This run uses the ASAP7 PDK with modified .lib files. The gates' delay, capacitance and power values were changed, so the results differ from those of the original ASAP7. The other PDK files (.lef, .gds, wire RC) are unchanged.

$ cat src/rtl/ssb_mod_pkg.sv
// Shared widths, types and the half-cycle window test for the SSB H-bridge back end.
package ssb_mod_pkg;

    localparam int unsigned ACC_W  = 24;
    localparam int unsigned PH_W   = 14;
    localparam int unsigned FREQ_W = 18;
    localparam int unsigned AMP_W  = 24;

    localparam logic [PH_W-2:0] HALF_CENTRE = 13'd4096;

    typedef logic [PH_W-1:0] phase_t;
    typedef logic [PH_W-2:0] width_t;

    // Pulse window centred on the half-cycle; bounds stay inside [1, 8191], so no wrap.
    function automatic logic in_window(phase_t p, width_t w);
        logic signed [PH_W-1:0] q;
        logic signed [PH_W-1:0] half;
        logic signed [PH_W-1:0] centre;
        q      = $signed({1'b0, p[PH_W-2:0]});
        half   = $signed({2'b00, w[PH_W-2:1]});
        centre = $signed({1'b0, HALF_CENTRE});
        return (q >= centre - half) && (q < centre + half);
    endfunction

endpackage

$ cat src/rtl/ssb_nco.sv
// Free-running carrier accumulator plus registered phase offset; p is the offset phase word.
module ssb_nco
    import ssb_mod_pkg::*;
(
    input  logic              clk,
    input  logic              rst,
    input  logic [FREQ_W-1:0] ssb_freq,
    input  phase_t            delta_phase,
    output phase_t            p
);

    logic [ACC_W-1:0] acc_q;
    phase_t           p_q;

    always_ff @(posedge clk) begin
        if (rst) begin
            acc_q <= '0;
            p_q   <= '0;
        end else begin
            acc_q <= acc_q + {{(ACC_W - FREQ_W){1'b0}}, ssb_freq};
            p_q   <= acc_q[ACC_W-1 -: PH_W] + delta_phase;
        end
    end

    assign p = p_q;

endmodule

$ cat src/rtl/ssb_mod_bridge.sv
// Polar SSB back end: NCO phase vs. amplitude window drives a two-gate H-bridge.
// Optional dead time between opposite drives is enabled with `define SSB_DEADTIME_EN.
module ssb_mod_bridge
    import ssb_mod_pkg::*;
#(
    parameter int unsigned DEAD_CYCLES = 4
) (
    input  logic              clk,
    input  logic              rst,
    input  logic [PH_W-1:0]   delta_phase,
    input  logic [FREQ_W-1:0] ssb_freq,
    input  logic [AMP_W-1:0]  amplitude,
    input  logic              stdby,
    output logic              DRV0,
    output logic              DRV1
);

    phase_t p;
    width_t w_q;
    logic   stdby_q;
    logic   on;
    logic   req0;
    logic   req1;
    logic   unused_amp;

    assign unused_amp = ^amplitude[AMP_W-PH_W:0];

    ssb_nco u_nco (
        .clk         (clk),
        .rst         (rst),
        .ssb_freq    (ssb_freq),
        .delta_phase (delta_phase),
        .p           (p)
    );

    // Width and standby are registered alongside the phase so all three line up.
    always_ff @(posedge clk) begin
        if (rst) begin
            w_q     <= '0;
            stdby_q <= 1'b0;
        end else begin
            w_q     <= amplitude[AMP_W-1 -: PH_W-1];
            stdby_q <= stdby;
        end
    end

    always_comb begin
        on   = in_window(p, w_q) & ~stdby_q;
        req0 = on & ~p[PH_W-1];
        req1 = on & p[PH_W-1];
    end

`ifdef SSB_DEADTIME_EN
    localparam int unsigned CNT_W = (DEAD_CYCLES < 1) ? 1 : $clog2(DEAD_CYCLES + 1);

    logic [CNT_W-1:0] low_cnt_q;
    logic             last_dir_q;
    logic             have_dir_q;
    logic             req_any;
    logic             block;

    // A reversal is held off until the outputs have been low for DEAD_CYCLES clocks.
    always_comb begin
        req_any = req0 | req1;
        block   = req_any && have_dir_q && (req1 != last_dir_q) &&
                  (low_cnt_q < CNT_W'(DEAD_CYCLES));
    end

    always_ff @(posedge clk) begin
        if (rst) begin
            DRV0       <= 1'b0;
            DRV1       <= 1'b0;
            low_cnt_q  <= '0;
            last_dir_q <= 1'b0;
            have_dir_q <= 1'b0;
        end else begin
            DRV0 <= req0 & ~block;
            DRV1 <= req1 & ~block;
            if (req_any && !block) begin
                low_cnt_q  <= '0;
                last_dir_q <= req1;
                have_dir_q <= 1'b1;
            end else if (low_cnt_q < CNT_W'(DEAD_CYCLES)) begin
                low_cnt_q <= low_cnt_q + CNT_W'(1);
            end
        end
    end
`else
    logic [31:0] unused_dead;
    assign unused_dead = DEAD_CYCLES;

    always_ff @(posedge clk) begin
        if (rst) begin
            DRV0 <= 1'b0;
            DRV1 <= 1'b0;
        end else begin
            DRV0 <= req0;
            DRV1 <= req1;
        end
    end
`endif

endmodule

$ cat config.mk
export PLATFORM = asap7
export DESIGN_NAME = ssb_mod_bridge
export DESIGN_NICKNAME = d
export VERILOG_FILES = /design/src/rtl/ssb_mod_pkg.sv /design/src/rtl/ssb_nco.sv /design/src/rtl/ssb_mod_bridge.sv
export SDC_FILE = /design/constraint.sdc
export NUM_CORES = 1
export LEC_CHECK = 0
export ABC_CLOCK_PERIOD_IN_PS = 1510
export BUFFER_PORTS_ARGS = -buffer_cell BUFx2_ASAP7_75t_R
export CAP_MARGIN = 20
export CORE_ASPECT_RATIO = 1.75
export CORE_MARGIN = 1
export CORE_UTILIZATION = 38
export CORNER = TC
export CTS_BUF_LIST = BUFx2_ASAP7_75t_R
export DETAILED_ROUTE_END_ITERATION = 8
export MAX_ROUTING_LAYER = M5
export PLACE_DENSITY = 0.64
export SLEW_MARGIN = 40
export SYNTH_ARGS = -nofsm -noshare
export SYNTH_HDL_FRONTEND = slang
export SYNTH_SLANG_ARGS = --single-unit
export TC_NLDM_LIB_FILES = /design/modified/asap7sc7p5t_AO_RVT_TT_nldm_211120.lib /design/modified/asap7sc7p5t_INVBUF_RVT_TT_nldm_220122.lib /design/modified/asap7sc7p5t_OA_RVT_TT_nldm_211120.lib /design/modified/asap7sc7p5t_SIMPLE_RVT_TT_nldm_211120.lib /design/modified/asap7sc7p5t_SEQ_RVT_TT_nldm_220123.lib
$ cat constraint.sdc
# times in ps, capacitances in fF
create_clock -name clk -period 1510 [get_ports clk]
set_input_delay 75.5 -clock clk [delete_from_list [all_inputs] [get_ports clk]]
set_output_delay 75.5 -clock clk [all_outputs]
set_load 5 [all_outputs]
$ cat asap7_excerpts/config.mk
# Some lines of asap7/config.mk
# The design's config.mk overrides what is set with ?=.
export DONT_USE_CELLS          = *x1p*_ASAP7* *xp*_ASAP7*
export DONT_USE_CELLS          += SDF* ICG*
export IO_PLACER_H             ?= M4
export IO_PLACER_V             ?= M5
export MIN_ROUTING_LAYER       ?= M2
export MIN_CLK_ROUTING_LAYER   ?= M4
export MAX_ROUTING_LAYER       ?= M7
$ cat asap7_excerpts/tech.lef
# Some lines of asap7/lef/asap7_tech_1x_201209.lef
LAYER M1
  TYPE ROUTING ;
  DIRECTION VERTICAL ;
  PITCH 0.036 ;
  WIDTH 0.018 ;
END M1
LAYER M2
  TYPE ROUTING ;
  DIRECTION HORIZONTAL ;
  WIDTH 0.018 ;
  PITCH 0.045 0.036 ;
END M2
LAYER M3
  TYPE ROUTING ;
  DIRECTION VERTICAL ;
  PITCH 0.036 ;
  WIDTH 0.018 ;
END M3
LAYER M4
  TYPE ROUTING ;
  DIRECTION HORIZONTAL ;
  PITCH 0.048 ;
  WIDTH 0.024 ;
END M4
LAYER M5
  TYPE ROUTING ;
  DIRECTION VERTICAL ;
  PITCH 0.048 ;
  WIDTH 0.024 ;
END M5
LAYER M6
  TYPE ROUTING ;
  DIRECTION HORIZONTAL ;
  PITCH 0.064 ;
  WIDTH 0.032 ;
END M6
LAYER M7
  TYPE ROUTING ;
  DIRECTION VERTICAL ;
  PITCH 0.064 ;
  WIDTH 0.032 ;
  TYPE ROUTING ;
  DIRECTION VERTICAL ;
END M7
# Some lines of asap7/lef/asap7sc7p5t_28_R_1x_220121a.lef
SITE asap7sc7p5t
  CLASS CORE ;
  SIZE 0.054 BY 0.270 ;
END asap7sc7p5t
$ cat asap7_excerpts/setRC.tcl
# Some lines of asap7/setRC.tcl
# Resistance in kohm and capacitance in fF, per um of wire. Final timing uses extracted values instead.
set_layer_rc -layer M2 -resistance 4.62311E-02 -capacitance 1.84542E-01
set_layer_rc -layer M3 -resistance 3.63251E-02 -capacitance 1.53955E-01
set_layer_rc -layer M4 -resistance 2.03083E-02 -capacitance 1.89434E-01
set_layer_rc -layer M5 -resistance 1.93005E-02 -capacitance 1.71593E-01
set_layer_rc -layer M6 -resistance 1.18619E-02 -capacitance 1.76146E-01
set_layer_rc -layer M7 -resistance 1.25311E-02 -capacitance 1.47030E-01
set_wire_rc -signal -resistance 3.23151E-02 -capacitance 1.73323E-01
set_wire_rc -clock -resistance 5.13971E-02 -capacitance 1.44549E-01
$ cat asap7_excerpts/modified/cells.lib
/* Modified .lib (not the original ASAP7 values) */
/* Excerpt of the modified library that the flow read. It holds, for a selection of cell families,
   the type with the most instances after synthesis of the first run. It also covers part of the
   worst setup path after synthesis of the first run. Delay tables are given for some arcs of that
   path, cut to the rows and columns near its slews and loads. Of an arc's conditions, only those
   that set its delay on the path are kept. The other tables are samples, cut to their first index
   points. Units and nominal conditions, the same in each file, are given once. Everything else is
   left out. */
/* /design/modified/asap7sc7p5t_AO_RVT_TT_nldm_211120.lib (modified) */
library (asap7sc7p5t_AO_RVT_TT_nldm_211120) {
  delay_model : table_lookup;
  capacitive_load_unit (1,ff);
  leakage_power_unit : "1pW";
  time_unit : "1ps";
  voltage_unit : "1V";
  input_threshold_pct_fall : 50;
  input_threshold_pct_rise : 50;
  nom_voltage : 0.7;
  output_threshold_pct_fall : 50;
  output_threshold_pct_rise : 50;
  slew_lower_threshold_pct_fall : 10;
  slew_lower_threshold_pct_rise : 10;
  slew_upper_threshold_pct_fall : 90;
  slew_upper_threshold_pct_rise : 90;
  lu_table_template (delay_template_7x7_x1) {
    variable_1 : input_net_transition;
    variable_2 : total_output_net_capacitance;
  }
  cell (AO21x1_ASAP7_75t_R) {
    area : 0.08748;
    leakage_power () {
      value : 42.4665;
    }
    pin (Y) {
      direction : output;
      function : "(A1 * A2) + (B)";
      timing () {
        related_pin : "A1";
        timing_sense : positive_unate;
        timing_type : combinational;
        cell_rise (delay_template_7x7_x1) {
          index_1 ("5, 10, 20");
          index_2 ("0.72, 1.44");
          values ( \
            "28.945, 34.6262", \
            "30.8683, 36.5467", \
            "34.4012, 40.0856" \
          );
        }
      }
    }
    pin (A1) {
      direction : input;
      capacitance : 0.66167;
    }
    pin (A2) {
      direction : input;
      capacitance : 0.678324;
    }
    pin (B) {
      direction : input;
      capacitance : 0.679177;
    }
  }
}
/* /design/modified/asap7sc7p5t_INVBUF_RVT_TT_nldm_220122.lib (modified) */
library (asap7sc7p5t_INVBUF_RVT_TT_nldm_211120) {
  lu_table_template (delay_template_7x7_x1) {
    variable_1 : input_net_transition;
    variable_2 : total_output_net_capacitance;
  }
  cell (BUFx2_ASAP7_75t_R) {
    area : 0.0729;
    leakage_power () {
      value : 70.9415;
    }
    pin (Y) {
      direction : output;
      function : "A";
      timing () {
        related_pin : "A";
        timing_sense : positive_unate;
        timing_type : combinational;
        cell_rise (delay_template_7x7_x1) {
          index_1 ("5, 10");
          index_2 ("1.44, 2.88");
          values ( \
            "21.5953, 25.8233", \
            "23.8621, 28.0014" \
          );
        }
      }
    }
    pin (A) {
      direction : input;
      capacitance : 0.507565;
    }
  }
  cell (INVx1_ASAP7_75t_R) {
    area : 0.04374;
    leakage_power () {
      value : 21.4867;
    }
    pin (Y) {
      direction : output;
      function : "!A";
      timing () {
        related_pin : "A";
        timing_sense : negative_unate;
        timing_type : combinational;
        cell_fall (delay_template_7x7_x1) {
          index_1 ("20, 40, 80");
          index_2 ("0.72, 1.44, 2.88, 5.76, 11.52");
          values ( \
            "10.5103, 13.9093, 19.1378, 28.8049, 48.255", \
            "13.7998, 18.5355, 25.5665, 36.451, 55.8012", \
            "18.0518, 24.6666, 34.5245, 49.0282, 70.7576" \
          );
        }
      }
    }
    pin (A) {
      direction : input;
      capacitance : 0.545537;
    }
  }
}
/* /design/modified/asap7sc7p5t_OA_RVT_TT_nldm_211120.lib (modified) */
library (asap7sc7p5t_OA_RVT_TT_nldm_211120) {
  lu_table_template (delay_template_7x7_x1) {
    variable_1 : input_net_transition;
    variable_2 : total_output_net_capacitance;
  }
  cell (OA211x2_ASAP7_75t_R) {
    area : 0.11664;
    leakage_power () {
      value : 114.081;
    }
    pin (Y) {
      direction : output;
      function : "(A1 * B * C) + (A2 * B * C)";
      timing () {
        related_pin : "A1";
        timing_sense : positive_unate;
        timing_type : combinational;
        cell_rise (delay_template_7x7_x1) {
          index_1 ("5, 10");
          index_2 ("1.44, 2.88, 5.76");
          values ( \
            "50.0145, 57.974, 71.2633", \
            "52.6932, 60.6628, 73.9363" \
          );
        }
      }
    }
    pin (A1) {
      direction : input;
      capacitance : 0.580829;
    }
    pin (A2) {
      direction : input;
      capacitance : 0.615121;
    }
    pin (B) {
      direction : input;
      capacitance : 0.468636;
    }
    pin (C) {
      direction : input;
      capacitance : 0.4813;
    }
  }
}
/* /design/modified/asap7sc7p5t_SIMPLE_RVT_TT_nldm_211120.lib (modified) */
library (asap7sc7p5t_SIMPLE_RVT_TT_nldm_211120) {
  lu_table_template (delay_template_7x7_x1) {
    variable_1 : input_net_transition;
    variable_2 : total_output_net_capacitance;
  }
  power_lut_template (power_template_7x7_x1) {
    variable_1 : input_transition_time;
    variable_2 : total_output_net_capacitance;
  }
  cell (AND2x2_ASAP7_75t_R) {
    area : 0.08748;
    leakage_power () {
      value : 95.863;
    }
    pin (Y) {
      direction : output;
      function : "(A * B)";
      internal_power () {
        related_pin : "B";
        rise_power (power_template_7x7_x1) {
          index_1 ("5, 10, 20");
          index_2 ("1.44, 2.88, 5.76");
          values ( \
            "0.103307, 0.107984, 0.112773", \
            "0.101312, 0.105937, 0.110836", \
            "0.0977176, 0.100402, 0.104674" \
          );
        }
      }
    }
    pin (A) {
      direction : input;
      capacitance : 0.541325;
    }
    pin (B) {
      direction : input;
      capacitance : 0.589481;
    }
  }
  cell (AND5x1_ASAP7_75t_R) {
    area : 0.11664;
    pin (Y) {
      direction : output;
      function : "(A * B * C * D * E)";
      timing () {
        related_pin : "B";
        timing_sense : positive_unate;
        timing_type : combinational;
        cell_rise (delay_template_7x7_x1) {
          index_1 ("10, 20, 40, 80");
          index_2 ("5.76, 11.52");
          values ( \
            "110.786, 155.488", \
            "115.058, 159.77", \
            "123.487, 168.225", \
            "137.47, 182.624" \
          );
        }
      }
    }
    pin (A) {
      direction : input;
      capacitance : 0.577308;
    }
    pin (B) {
      direction : input;
      capacitance : 0.523781;
    }
    pin (C) {
      direction : input;
      capacitance : 0.522742;
    }
    pin (D) {
      direction : input;
      capacitance : 0.524354;
    }
    pin (E) {
      direction : input;
      capacitance : 0.565627;
    }
  }
  cell (MAJx2_ASAP7_75t_R) {
    area : 0.13122;
    leakage_power () {
      value : 96.3541;
    }
    pin (Y) {
      direction : output;
      function : "(A * B) + (A * C) + (B * C)";
      timing () {
        related_pin : "C";
        timing_sense : positive_unate;
        timing_type : combinational;
        when : "(A * !B)";
        cell_rise (delay_template_7x7_x1) {
          index_1 ("10, 20, 40");
          index_2 ("1.44, 2.88");
          values ( \
            "34.1104, 39.341", \
            "37.6456, 42.845", \
            "43.6073, 48.8858" \
          );
        }
      }
    }
    pin (A) {
      direction : input;
      capacitance : 0.537856;
    }
    pin (B) {
      direction : input;
      capacitance : 1.01494;
    }
    pin (C) {
      direction : input;
      capacitance : 0.863109;
    }
  }
  cell (NAND2x1_ASAP7_75t_R) {
    area : 0.08748;
    leakage_power () {
      value : 65.6896;
    }
    pin (Y) {
      direction : output;
      function : "(!A) + (!B)";
      timing () {
        related_pin : "B";
        timing_sense : negative_unate;
        timing_type : combinational;
        cell_rise (delay_template_7x7_x1) {
          index_1 ("10, 20");
          index_2 ("0.72, 1.44");
          values ( \
            "16.2592, 21.0698", \
            "21.2934, 26.8478" \
          );
        }
      }
    }
    pin (A) {
      direction : input;
      capacitance : 1.0793;
    }
    pin (B) {
      direction : input;
      capacitance : 1.07946;
    }
  }
  cell (NOR2x1_ASAP7_75t_R) {
    area : 0.08748;
    leakage_power () {
      value : 29.5426;
    }
    pin (Y) {
      direction : output;
      function : "(!A * !B)";
      timing () {
        related_pin : "A";
        timing_sense : negative_unate;
        timing_type : combinational;
        cell_rise (delay_template_7x7_x1) {
          index_1 ("5, 10");
          index_2 ("0.72, 1.44");
          values ( \
            "13.9592, 18.179", \
            "16.2207, 20.4739" \
          );
        }
      }
    }
    pin (A) {
      direction : input;
      capacitance : 1.37186;
    }
    pin (B) {
      direction : input;
      capacitance : 1.39354;
    }
  }
  cell (OR3x1_ASAP7_75t_R) {
    area : 0.08748;
    leakage_power () {
      value : 73.102;
    }
    pin (Y) {
      direction : output;
      function : "(A) + (B) + (C)";
      timing () {
        related_pin : "A";
        timing_sense : positive_unate;
        timing_type : combinational;
        cell_rise (delay_template_7x7_x1) {
          index_1 ("5, 10");
          index_2 ("0.72, 1.44");
          values ( \
            "16.0987, 19.8016", \
            "18.1263, 21.8222" \
          );
        }
      }
    }
    pin (A) {
      direction : input;
      capacitance : 0.567849;
    }
    pin (B) {
      direction : input;
      capacitance : 0.53094;
    }
    pin (C) {
      direction : input;
      capacitance : 0.531214;
    }
  }
  cell (XNOR2x2_ASAP7_75t_R) {
    area : 0.16038;
    leakage_power () {
      value : 92.2494;
    }
    pin (Y) {
      direction : output;
      function : "(A * B) + (!A * !B)";
      timing () {
        related_pin : "A";
        timing_sense : positive_unate;
        timing_type : combinational;
        when : "B";
        cell_rise (delay_template_7x7_x1) {
          index_1 ("5, 10");
          index_2 ("1.44, 2.88, 5.76");
          values ( \
            "28.8239, 33.6883, 42.0421", \
            "30.3436, 35.2075, 43.5629" \
          );
        }
      }
      internal_power () {
        related_pin : "B";
        when : "!A";
        rise_power (power_template_7x7_x1) {
          index_1 ("5, 10, 20");
          index_2 ("1.44, 2.88, 5.76");
          values ( \
            "0.342784, 0.34827, 0.353662", \
            "0.340012, 0.345271, 0.350465", \
            "0.335931, 0.34119, 0.34668" \
          );
        }
      }
    }
    pin (A) {
      direction : input;
      capacitance : 1.26445;
    }
    pin (B) {
      direction : input;
      capacitance : 1.22245;
    }
  }
}
/* /design/modified/asap7sc7p5t_SEQ_RVT_TT_nldm_220123.lib (modified) */
library (asap7sc7p5t_SEQ_RVT_TT_nldm_220123) {
  lu_table_template (delay_template_7x7) {
    variable_1 : input_net_transition;
    variable_2 : total_output_net_capacitance;
  }
  power_lut_template (passive_power_template_7x1) {
    variable_1 : input_transition_time;
  }
  cell (DFFHQNx1_ASAP7_75t_R) {
    area : 0.2916;
    leakage_power () {
      value : 158.519;
    }
    pin (QN) {
      direction : output;
      function : "IQN";
      timing () {
        related_pin : "CLK";
        timing_sense : non_unate;
        timing_type : rising_edge;
        cell_rise (delay_template_7x7) {
          index_1 ("5, 10, 20");
          index_2 ("2.88, 5.76");
          values ( \
            "105.66, 129.214", \
            "108.727, 132.278", \
            "114.495, 138.048" \
          );
        }
      }
    }
    pin (CLK) {
      direction : input;
      capacitance : 0.564936;
      internal_power () {
        when : "(!D * !QN)";
        fall_power (passive_power_template_7x1) {
          index_1 ("5, 10, 20");
          values ( \
            "0.384471, 0.382171, 0.378219" \
          );
        }
      }
    }
    pin (D) {
      direction : input;
      capacitance : 0.664998;
    }
    ff (IQN,IQNN) {
      clocked_on : "CLK";
      next_state : "!D";
    }
  }
}
Results with the modified .lib:
# == The excerpt's cells in the synthesized netlist of the first run ==
# synth_cells_by_type
cell,count,area_um2
INVx1,59,2.581
AND2x2,54,4.724
DFFHQNx1,53,15.455
XNOR2x2,42,6.736
MAJx2,28,3.674
OA211x2,23,2.683
OR3x1,17,1.487
NAND2x1,16,1.400
AO21x1,15,1.312
BUFx2,13,0.948
NOR2x1,8,0.700
AND5x1,3,0.350
types not in the excerpt (30),121,15.513
total,452,57.562

# == Cell delays on the worst setup path before layout of the first run ==
# Ideal clock, no wire load.
# synth_launch
kind,reg2reg
launch_clock_arrival_ps,0.0
# synth_path_arcs
cell,pins,edges,input_slew_ps,load_cap_fF,cell_delay_ps
DFFHQNx1,CLK to QN,rise to rise,0.0,3.06,104.1
INVx1,A to Y,rise to fall,68.4,2.97,32.4
AND2x2,A to Y,fall to fall,36.5,1.35,58.3
FAx1,CI to CON,fall to rise,19.8,1.89,45.5
INVx1,A to Y,rise to fall,76.0,0.86,18.9
MAJx2,C to Y,fall to fall,22.1,1.12,43.9
INVx1,A to Y,fall to rise,16.1,0.86,11.6
MAJx2,C to Y,rise to rise,13.1,1.34,34.8
FAx1,CI to CON,rise to fall,19.9,1.95,36.6
MAJx2,C to Y,fall to fall,74.3,0.86,58.9
MAJx2,C to Y,fall to fall,15.7,2.13,44.9
MAJx2,C to Y,fall to fall,21.1,0.86,42.7
MAJx2,C to Y,fall to fall,14.9,2.13,44.6
MAJx2,C to Y,fall to fall,20.7,0.86,42.5
MAJx2,C to Y,fall to fall,14.5,2.13,44.4
MAJx2,C to Y,fall to fall,20.7,1.61,45.1
NAND2x1,B to Y,fall to rise,18.2,0.52,18.9
AND5x1,B to Y,rise to rise,22.6,0.66,76.6
# synth_path_end
arrival_time_ps,804.6
required_time_ps,1478.4
setup_slack_ps,673.8

Results with the modified .lib:
==> results by group, run 1 <==
Routing
  – Top layer in use: M5
  – DR pass1 iterations: 3
  – Routed length on M2: ~340 um
  – Routed WL: 939 um
  – Drt first-iter violations: 85
  – Routed WL per cell: 1.50 um
  – Vias per cell: 6.07
  – M3 WL: 533 um
  – Antenna-violating nets left: 0
  – Vias: 3,796
  – DRC: 0
  – Routed length on M4: 29 um

Setup path
  – Worst Path Arrival: 952 ps
  – Startpoint types: flop
  – Critical-path maximum fanout: 4
  – Setup Crit Path Kind: reg -> reg
  – Worst Path Required: 1566 ps
  – Critical Path End Type: flop

Synth
  – Ys Warns: 1
  – Net Count, Synth: about 520
  – Post-synthesis xor/xnor area fraction: 16.7%
  – Syn_area_per_cell: 0.127 sq um
  – FF+latch count, synth: 53
  – Post-synthesis async set-or-reset flop share: 0%
  – Simple-gate area share of the yosys netlist: 22.7%
  – Main combinational cell family by area after synthesis: simple AND/OR/NAND/NOR gates
  – Sequential share of the synthesized area: 26.8%
  – Post-synthesis cell type count: between 40 and 50
  – Ys flop type: DFFHQNx1
  – Compound-gate portion of the synthesized area: 18.0%
  – Post-synthesis adder-cell area fraction: 8.05%
  – Cells after Synth: 452
  – Mapped cell area: 57.6 sq um

Power and ir drop
  – Leak: between 30 and 40 nW
  – VDD IR-drop max: 0.695 mV
  – Pwr dens: 2710 nW/um^2
  – Final Power: 0.000177 W

Die
  – Starting density of the core: between 30 and 40%
  – Die W: 11.3 um
  – DIE AREA: 207 sq um
  – I/O pin count: 61
  – Rows: 60
  – Core Area: 150 sq um
  – Chip Height: 18.3 um

Timing
  – Worst Skew: 10.6 ps
  – Final Setup Violations: 0
  – Period utilization: 59.3%
  – RSZ-0062 raised after global routing: false
  – Final hold violations: 0
  – Relative slew slack: about half
  – Worst-margin pin slew: 154 ps
  – Max-slew violations: 0
  – Setup TNS Final: 0 ps
  – Min Hold Slack: between 10 and 15 ps
  – F_max: roughly 1.1 GHz
  – Min Tclk post-route: 896 ps

CTS
  – Setup Fix Bufs, Post-CTS: 0
  – Clock buffer depth: 2
  – Root Driver: BUFx2
  – CTS tree: built
  – # H-tree levels: 2
  – Total clock sinks: between 50 and 60
  – Cts bufs inserted: 5
  – Clock transition at path regs: 77 ps
  – Clock latency on the worst-skew pair: 83 ps

Global route
  – Vias in the first global route: 3,781
  – Pin count of the biggest net entering global routing: 35
  – Remaining global-route overflow: 0
  – All-Layer GR Usage: 7.36%
  – Global-route wire length before repair: about 1600 um

Place
  – Port buffer count: 48
  – Post-DP HPWL: roughly 760 um
  – Placer Congestion: 0.576
  – Placed Cells: 601
  – Placement Cell Area: 62.9 sq um

Finish
  – Layout area overhead: 13.2%
  – Fillers: 784
  – Post-Layout Cell Count: 625
  – Layout cell share with drive strength beyond 1: 54.5%
  – Design Area, Final: roughly 65 sq um
  – Final #Nets: 567
  – ANT cells: 0

Status
  – Status: complete, no violations

Flow run
  – Maxcap violations: 0

Min path
  – Hold crit path type: in -> reg
per-layer routing:
layer,vias to the layer above,track usage [%]
M4,31,0.937
M3,128,13.3
M5,0,2.26
M7,-,-
M1,1618,-
M2,2019,10.5
M6,0,-
cell type report:
| type | count | area (sq um) | share of cell area [%] |
|---|---|---|---|
| clock inverters | 3 | 0.729 | 1.12 |
| inverters | 60 | 2.64 | 4.05 |
| repair buffers | 65 | 4.78 | 7.34 |
| multi-input cells | 319 | 37.7 | 57.8 |
| flip-flops and latches | 53 | 15.5 | 23.7 |
| clock buffers | 5 | 0.365 | 0.560 |
| well taps | 120 | 3.50 | 5.37 |
worst max-delay path, stage by stage, from the launching register on:
cell	delay [ps]
DFFHQNx1	140
INVx1	35
AND2x2	62
FAx1	48
INVx1	20
MAJx2	46
INVx1	13
MAJx2	36
FAx1	39
MAJx2	60
MAJx2	46
MAJx2	44
MAJx2	46
MAJx2	44
MAJx2	45
MAJx2	46
NAND2x1	21
AND5x1	78
sequential cells by signal (all words and copies together) (netlist names):
| register | count |
|---|---|
| u_nco.acc_q | 24 |
| DRV0 | 1 |
| u_nco.p | 14 |
| stdby_q | 1 |
| w_q | 12 |
| DRV1 | 1 |
synth_stat cells, types with 2 or more instances:
cell type	instances	area, sq um
OA22x2	4	0.583
DFFHQNx1	53	15.5
NAND2x1	16	1.40
AND4x2	3	0.350
AOI22x1	3	0.437
XOR2x2	18	2.89
FAx1	4	0.816
AO22x1	3	0.394
AOI21x1	7	0.816
AO21x1	15	1.31
OR5x1	2	0.233
AO221x1	4	0.583
BUFx2	13	0.948
AND2x4	4	0.583
OA211x2	23	2.68
AO221x2	2	0.321
BUFx8	2	0.350
OAI21x1	8	0.933
MAJx2	28	3.67
AND3x1	16	1.40
AND2x2	54	4.72
OA21x2	9	0.919
AND4x1	4	0.408
OR2x2	7	0.612
AND5x1	3	0.350
XNOR2x2	42	6.74
AOI221x1	3	0.612
OR4x1	4	0.408
OR3x1	17	1.49
NOR2x1	8	0.700
INVx1	59	2.58
BUFx3	4	0.350
cell usage in the layout, fill, tap and decap left out, drive strengths merged, types with 2 or more instances in the layout:
cell type and count:
OA211 23, OR5 2, AND3 18, AND4 7, OA21 9, AND2 58
DFFHQN 53, BUF 70, AO22 3, INV 61, MAJ 29, AOI22 3
AO21 15, OR4 5, OAI21 8, XNOR2 42, CKINVDC 2, OR3 17
XOR2 18, OA22 4, FA 4, AO221 6, OR2 7, AOI21 7
AND5 3, NAND2 16, NOR2 8, AOI221 3
cell families (layout without fill, tap and decap cells):
logic type               count (synthesis)  after routing
AND/OR/NAND/NOR                        141            141
AO/OA/AOI/OAI                           85             85
buffers and inverters                   80            133
XOR/XNOR                                60             60
flip-flops                              53             53
adder cells (fa/ha/maj)                 33             33
path summary, 6_finish.rpt:
kind,from,to,slack (ps),depth (start not counted)
worst min-delay path,rst,u_nco.p[1]$_SDFF_PP0_,12,3
worst min register to register,u_nco.p[13]$_SDFF_PP0_,DRV1$_SDFF_PP0_,112,2
worst max register to register,u_nco.acc_q[10]$_SDFF_PP0_,u_nco.p[13]$_SDFF_PP0_,614,17
worst max-delay path,u_nco.acc_q[10]$_SDFF_PP0_,u_nco.p[13]$_SDFF_PP0_,614,17
metrics by stage:
stage / setup WS (ps) / util [%]
after floorplan: 674 / -
after global placement: 647 / 42.0
after detailed placement: 642 / 42.0
after CTS: 609 / 43.0
after global routing: 582 / 43.5
final: 614 / 43.5
what timing repair did:
item,in CTS,in global routing
hold buffers,5,9
endpoints found under the hold margin,7,9
resized for setup,0,0
endpoints found under the setup margin,0,0
power breakdown:
| group | switching [W] | total (W) | internal, W |
|---|---|---|---|
| registers | 0.0000125 | 0.0000520 | 0.0000395 |
| logic | 0.0000531 | 0.000103 | 0.0000500 |
| clock network | 0.0000164 | 0.0000214 | 0.00000498 |
| total | 0.0000820 | 0.000177 | 0.0000944 |
(Power assumes the default switching activity.)
==> run 2, diff against run 1 <==
- ABC_CLOCK_PERIOD_IN_PS: 1510 -> 810
- PLACE_DENSITY: 0.64 -> 0.66
- clock period: 1510 -> 810 ps (I/O delays scaled with it)
Results with the modified .lib:
==> results by group, run 2 (synthesis gave the netlist of run 1 again) <==
Global route
  – Remaining global-route overflow: 0 (unchanged)
  – All-Layer GR Usage: 7.88% (+0.51 points)
  – Vias in the first global route: 4,101 (+8.5%)
  – Pin count of the biggest net entering global routing: 31 (-11%)
  – Global-route wire length before repair: 1680 um (+7.6%)

Timing
  – Max-slew violations: 0 (unchanged)
  – Worst Skew: 10.3 ps (-0.330 ps)
  – RSZ-0062 raised after global routing: true
  – Min Hold Slack: 6.84 ps (-4.99 ps)
  – Min Tclk post-route: 817 ps (-78.4 ps)
  – Period utilization: 101% (+42 points)
  – Final Setup Violations: 1 (+1)
  – Final WS setup: -7.26 ps (-622 ps)
  – Worst-margin pin slew: 154 ps (-0.0630 ps)
  – Final hold violations: 0 (unchanged)
  – F_max: 1.22 GHz (+9.6%)
  – Relative slew slack: 51.9% (about the same)

Min path
  – Cells on Worst Hold Path: 4 (+1)
  – Hold Path Sink: u_nco.acc_q[1]$_SDFF_PP0_
  – Worst hold start: rst
  – Hold crit path type: in -> reg

CTS
  – # H-tree levels: 2 (unchanged)
  – CTS tree: built
  – Root Driver: BUFx2
  – Clock transition at path regs: 74 ps (-3 ps)
  – Cts bufs inserted: 5 (unchanged)
  – Clock buffer depth: 2 (unchanged)
  – Clock latency on the worst-skew pair: 82 ps (about the same)
  – Total clock sinks: 53 (unchanged)

Power and ir drop
  – VDD IR-drop max: 1.44 mV (+110%)
  – Leak: 31.5 nW (+4.8%)
  – Pwr dens: 5020 nW/um^2 (+85%)
  – Final Power: 0.000338 W (+92%)

Setup path
  – Critical Path End Type: flop
  – Startpoint types: flop
  – Worst Path Arrival: 873 ps (-79 ps)
  – CP Launch Point: u_nco.acc_q[10]$_SDFF_PP0_
  – Reg2reg path depth: 17 (unchanged)
  – R2r startpoint: u_nco.acc_q[10]$_SDFF_PP0_
  – Critical-path maximum fanout: 2 (-2)
  – Worst Path Required: 865 ps (-701 ps)
  – R2R setup slack: -7 ps (-622 ps)
  – RR Endpoint: u_nco.p[13]$_SDFF_PP0_
  – Setup Crit Path Kind: reg -> reg

Place
  – Port buffer count: 48 (unchanged)
  – Post-place setup slack: 7.23 ps (-635 ps)
  – Post-DP HPWL: 785 um (+2.8%)
  – Placer Congestion: 0.572 (-0.80%)

Die
  – Chip Height: 18.3 um (unchanged)
  – Die W: 11.3 um (unchanged)
  – Core Area: 150 sq um (unchanged)
  – Rows: 60 (unchanged)
  – DIE AREA: 207 sq um (unchanged)
  – Starting density of the core: 38.5% (unchanged)
  – I/O pin count: 61 (unchanged)

Status
  – Failing checks: setup timing
  – Status: finished with violations

Finish
  – Final #Nets: 594 (+4.8%)
  – Largest register FFs: 24 (unchanged)
  – Top reg by flops: u_nco.acc_q
  – Most frequent cells in the layout: BUFx2 (83), INVx1 (57), DFFHQNx1 (53), AND2x2 (53), XNOR2x2 (42)
  – Layout area overhead: 17.0%
  – Post-Route Utilization: 45.0% (+1.5 points)
  – Layout cell share with drive strength beyond 1: 57.1% (+2.7 points)
  – Commonest non-fill, non-tap cell in the layout: BUFx2
  – ANT cells: 0 (unchanged)

Flow run
  – Maxcap violations: 0 (unchanged)

Routing
  – Drt first-iter violations: 115 (+35%)
  – Vias per cell: 5.98 (-1.6%)
  – Routed WL: 966 um (+2.9%)
  – DR pass1 iterations: 4 (+1)
  – Routed WL per cell: 1.48 um (-1.4%)
  – DRC: 0 (unchanged)
  – Vias: 3,898 (+2.7%)
  – Antenna-violating nets left: 0 (unchanged)
[run 2: cell count changes in the layout (fill, tap and decap cells not counted), sizes merged]
cell / change
BUF: +27
[run 2: cell type report]
| type | count | area, sq um |
|---|---|---|
| multi-input combinational | 319 | 37.7 |
| clock buffer | 5 | 0.365 |
| clock inverter | 3 | 0.729 |
| tap | 120 | 3.50 |
| sequential | 53 | 15.5 |
| fill | 791 | 82.2 |
| timing repair buffer | 92 | 6.91 |
| inverter | 60 | 2.67 |
[run 2: per-stage QoR]
step	setup TNS, ps	cells	area, sq um
after floorplan	-26.2	452	57.6
after global placement	0	607	63.4
after detailed placement	0	607	63.4
after CTS	-20.6	650	67.2
after global routing	-34.1	652	67.4
final	-7.26	652	67.4
[run 2: metal layers]
metal,up-vias,track usage [%],wire [um]
M1,1672,-,-
M2,2098,11.0,338
M3,95,14.7,562
M4,33,0.817,27
M5,0,2.24,38
M6,0,-,0
M7,-,-,0
[run 2: how the worst max path moves through the flow]
stage	endpoint	slack, ps	depth (start not counted)
finish	u_nco.p[13]$_SDFF_PP0_	-7	17
global route	u_nco.p[13]$_SDFF_PP0_	-34	17
CTS	u_nco.p[13]$_SDFF_PP0_	-21	17
detailed placement	u_nco.p[13]$_SDFF_PP0_	7	17
global placement	u_nco.p[13]$_SDFF_PP0_	16	17
floorplan	u_nco.p[13]$_SDFF_PP0_	-26	17
[run 2: worst max-delay path: stages, from the launching register on]
cell	delay [ps]
DFFHQNx1	121
INVx1	21
AND2x4	44
FAx1	36
INVx1	18
MAJx2	46
INVx2	10
MAJx2	35
FAx1	35
MAJx2	58
MAJx2	43
MAJx2	42
MAJx2	43
MAJx2	43
MAJx2	47
MAJx2	48
NAND2x1	20
AND5x1	80
[run 2: where the power goes]
| group | leakage, nW | internal (W) | switching, W |
|---|---|---|---|
| clock network | 0.333 | 0.00000929 | 0.0000303 |
| logic | 22.9 | 0.000100 | 0.000103 |
| registers | 8.29 | 0.0000736 | 0.0000221 |
[run 2: what timing repair did]
item,in CTS,in global routing
setup buffers,5,2
pin swaps,7,3
hold endpoints to repair,16,0
setup endpoints to repair,1,5
gates resized for setup,2,0
hold buffers,30,0
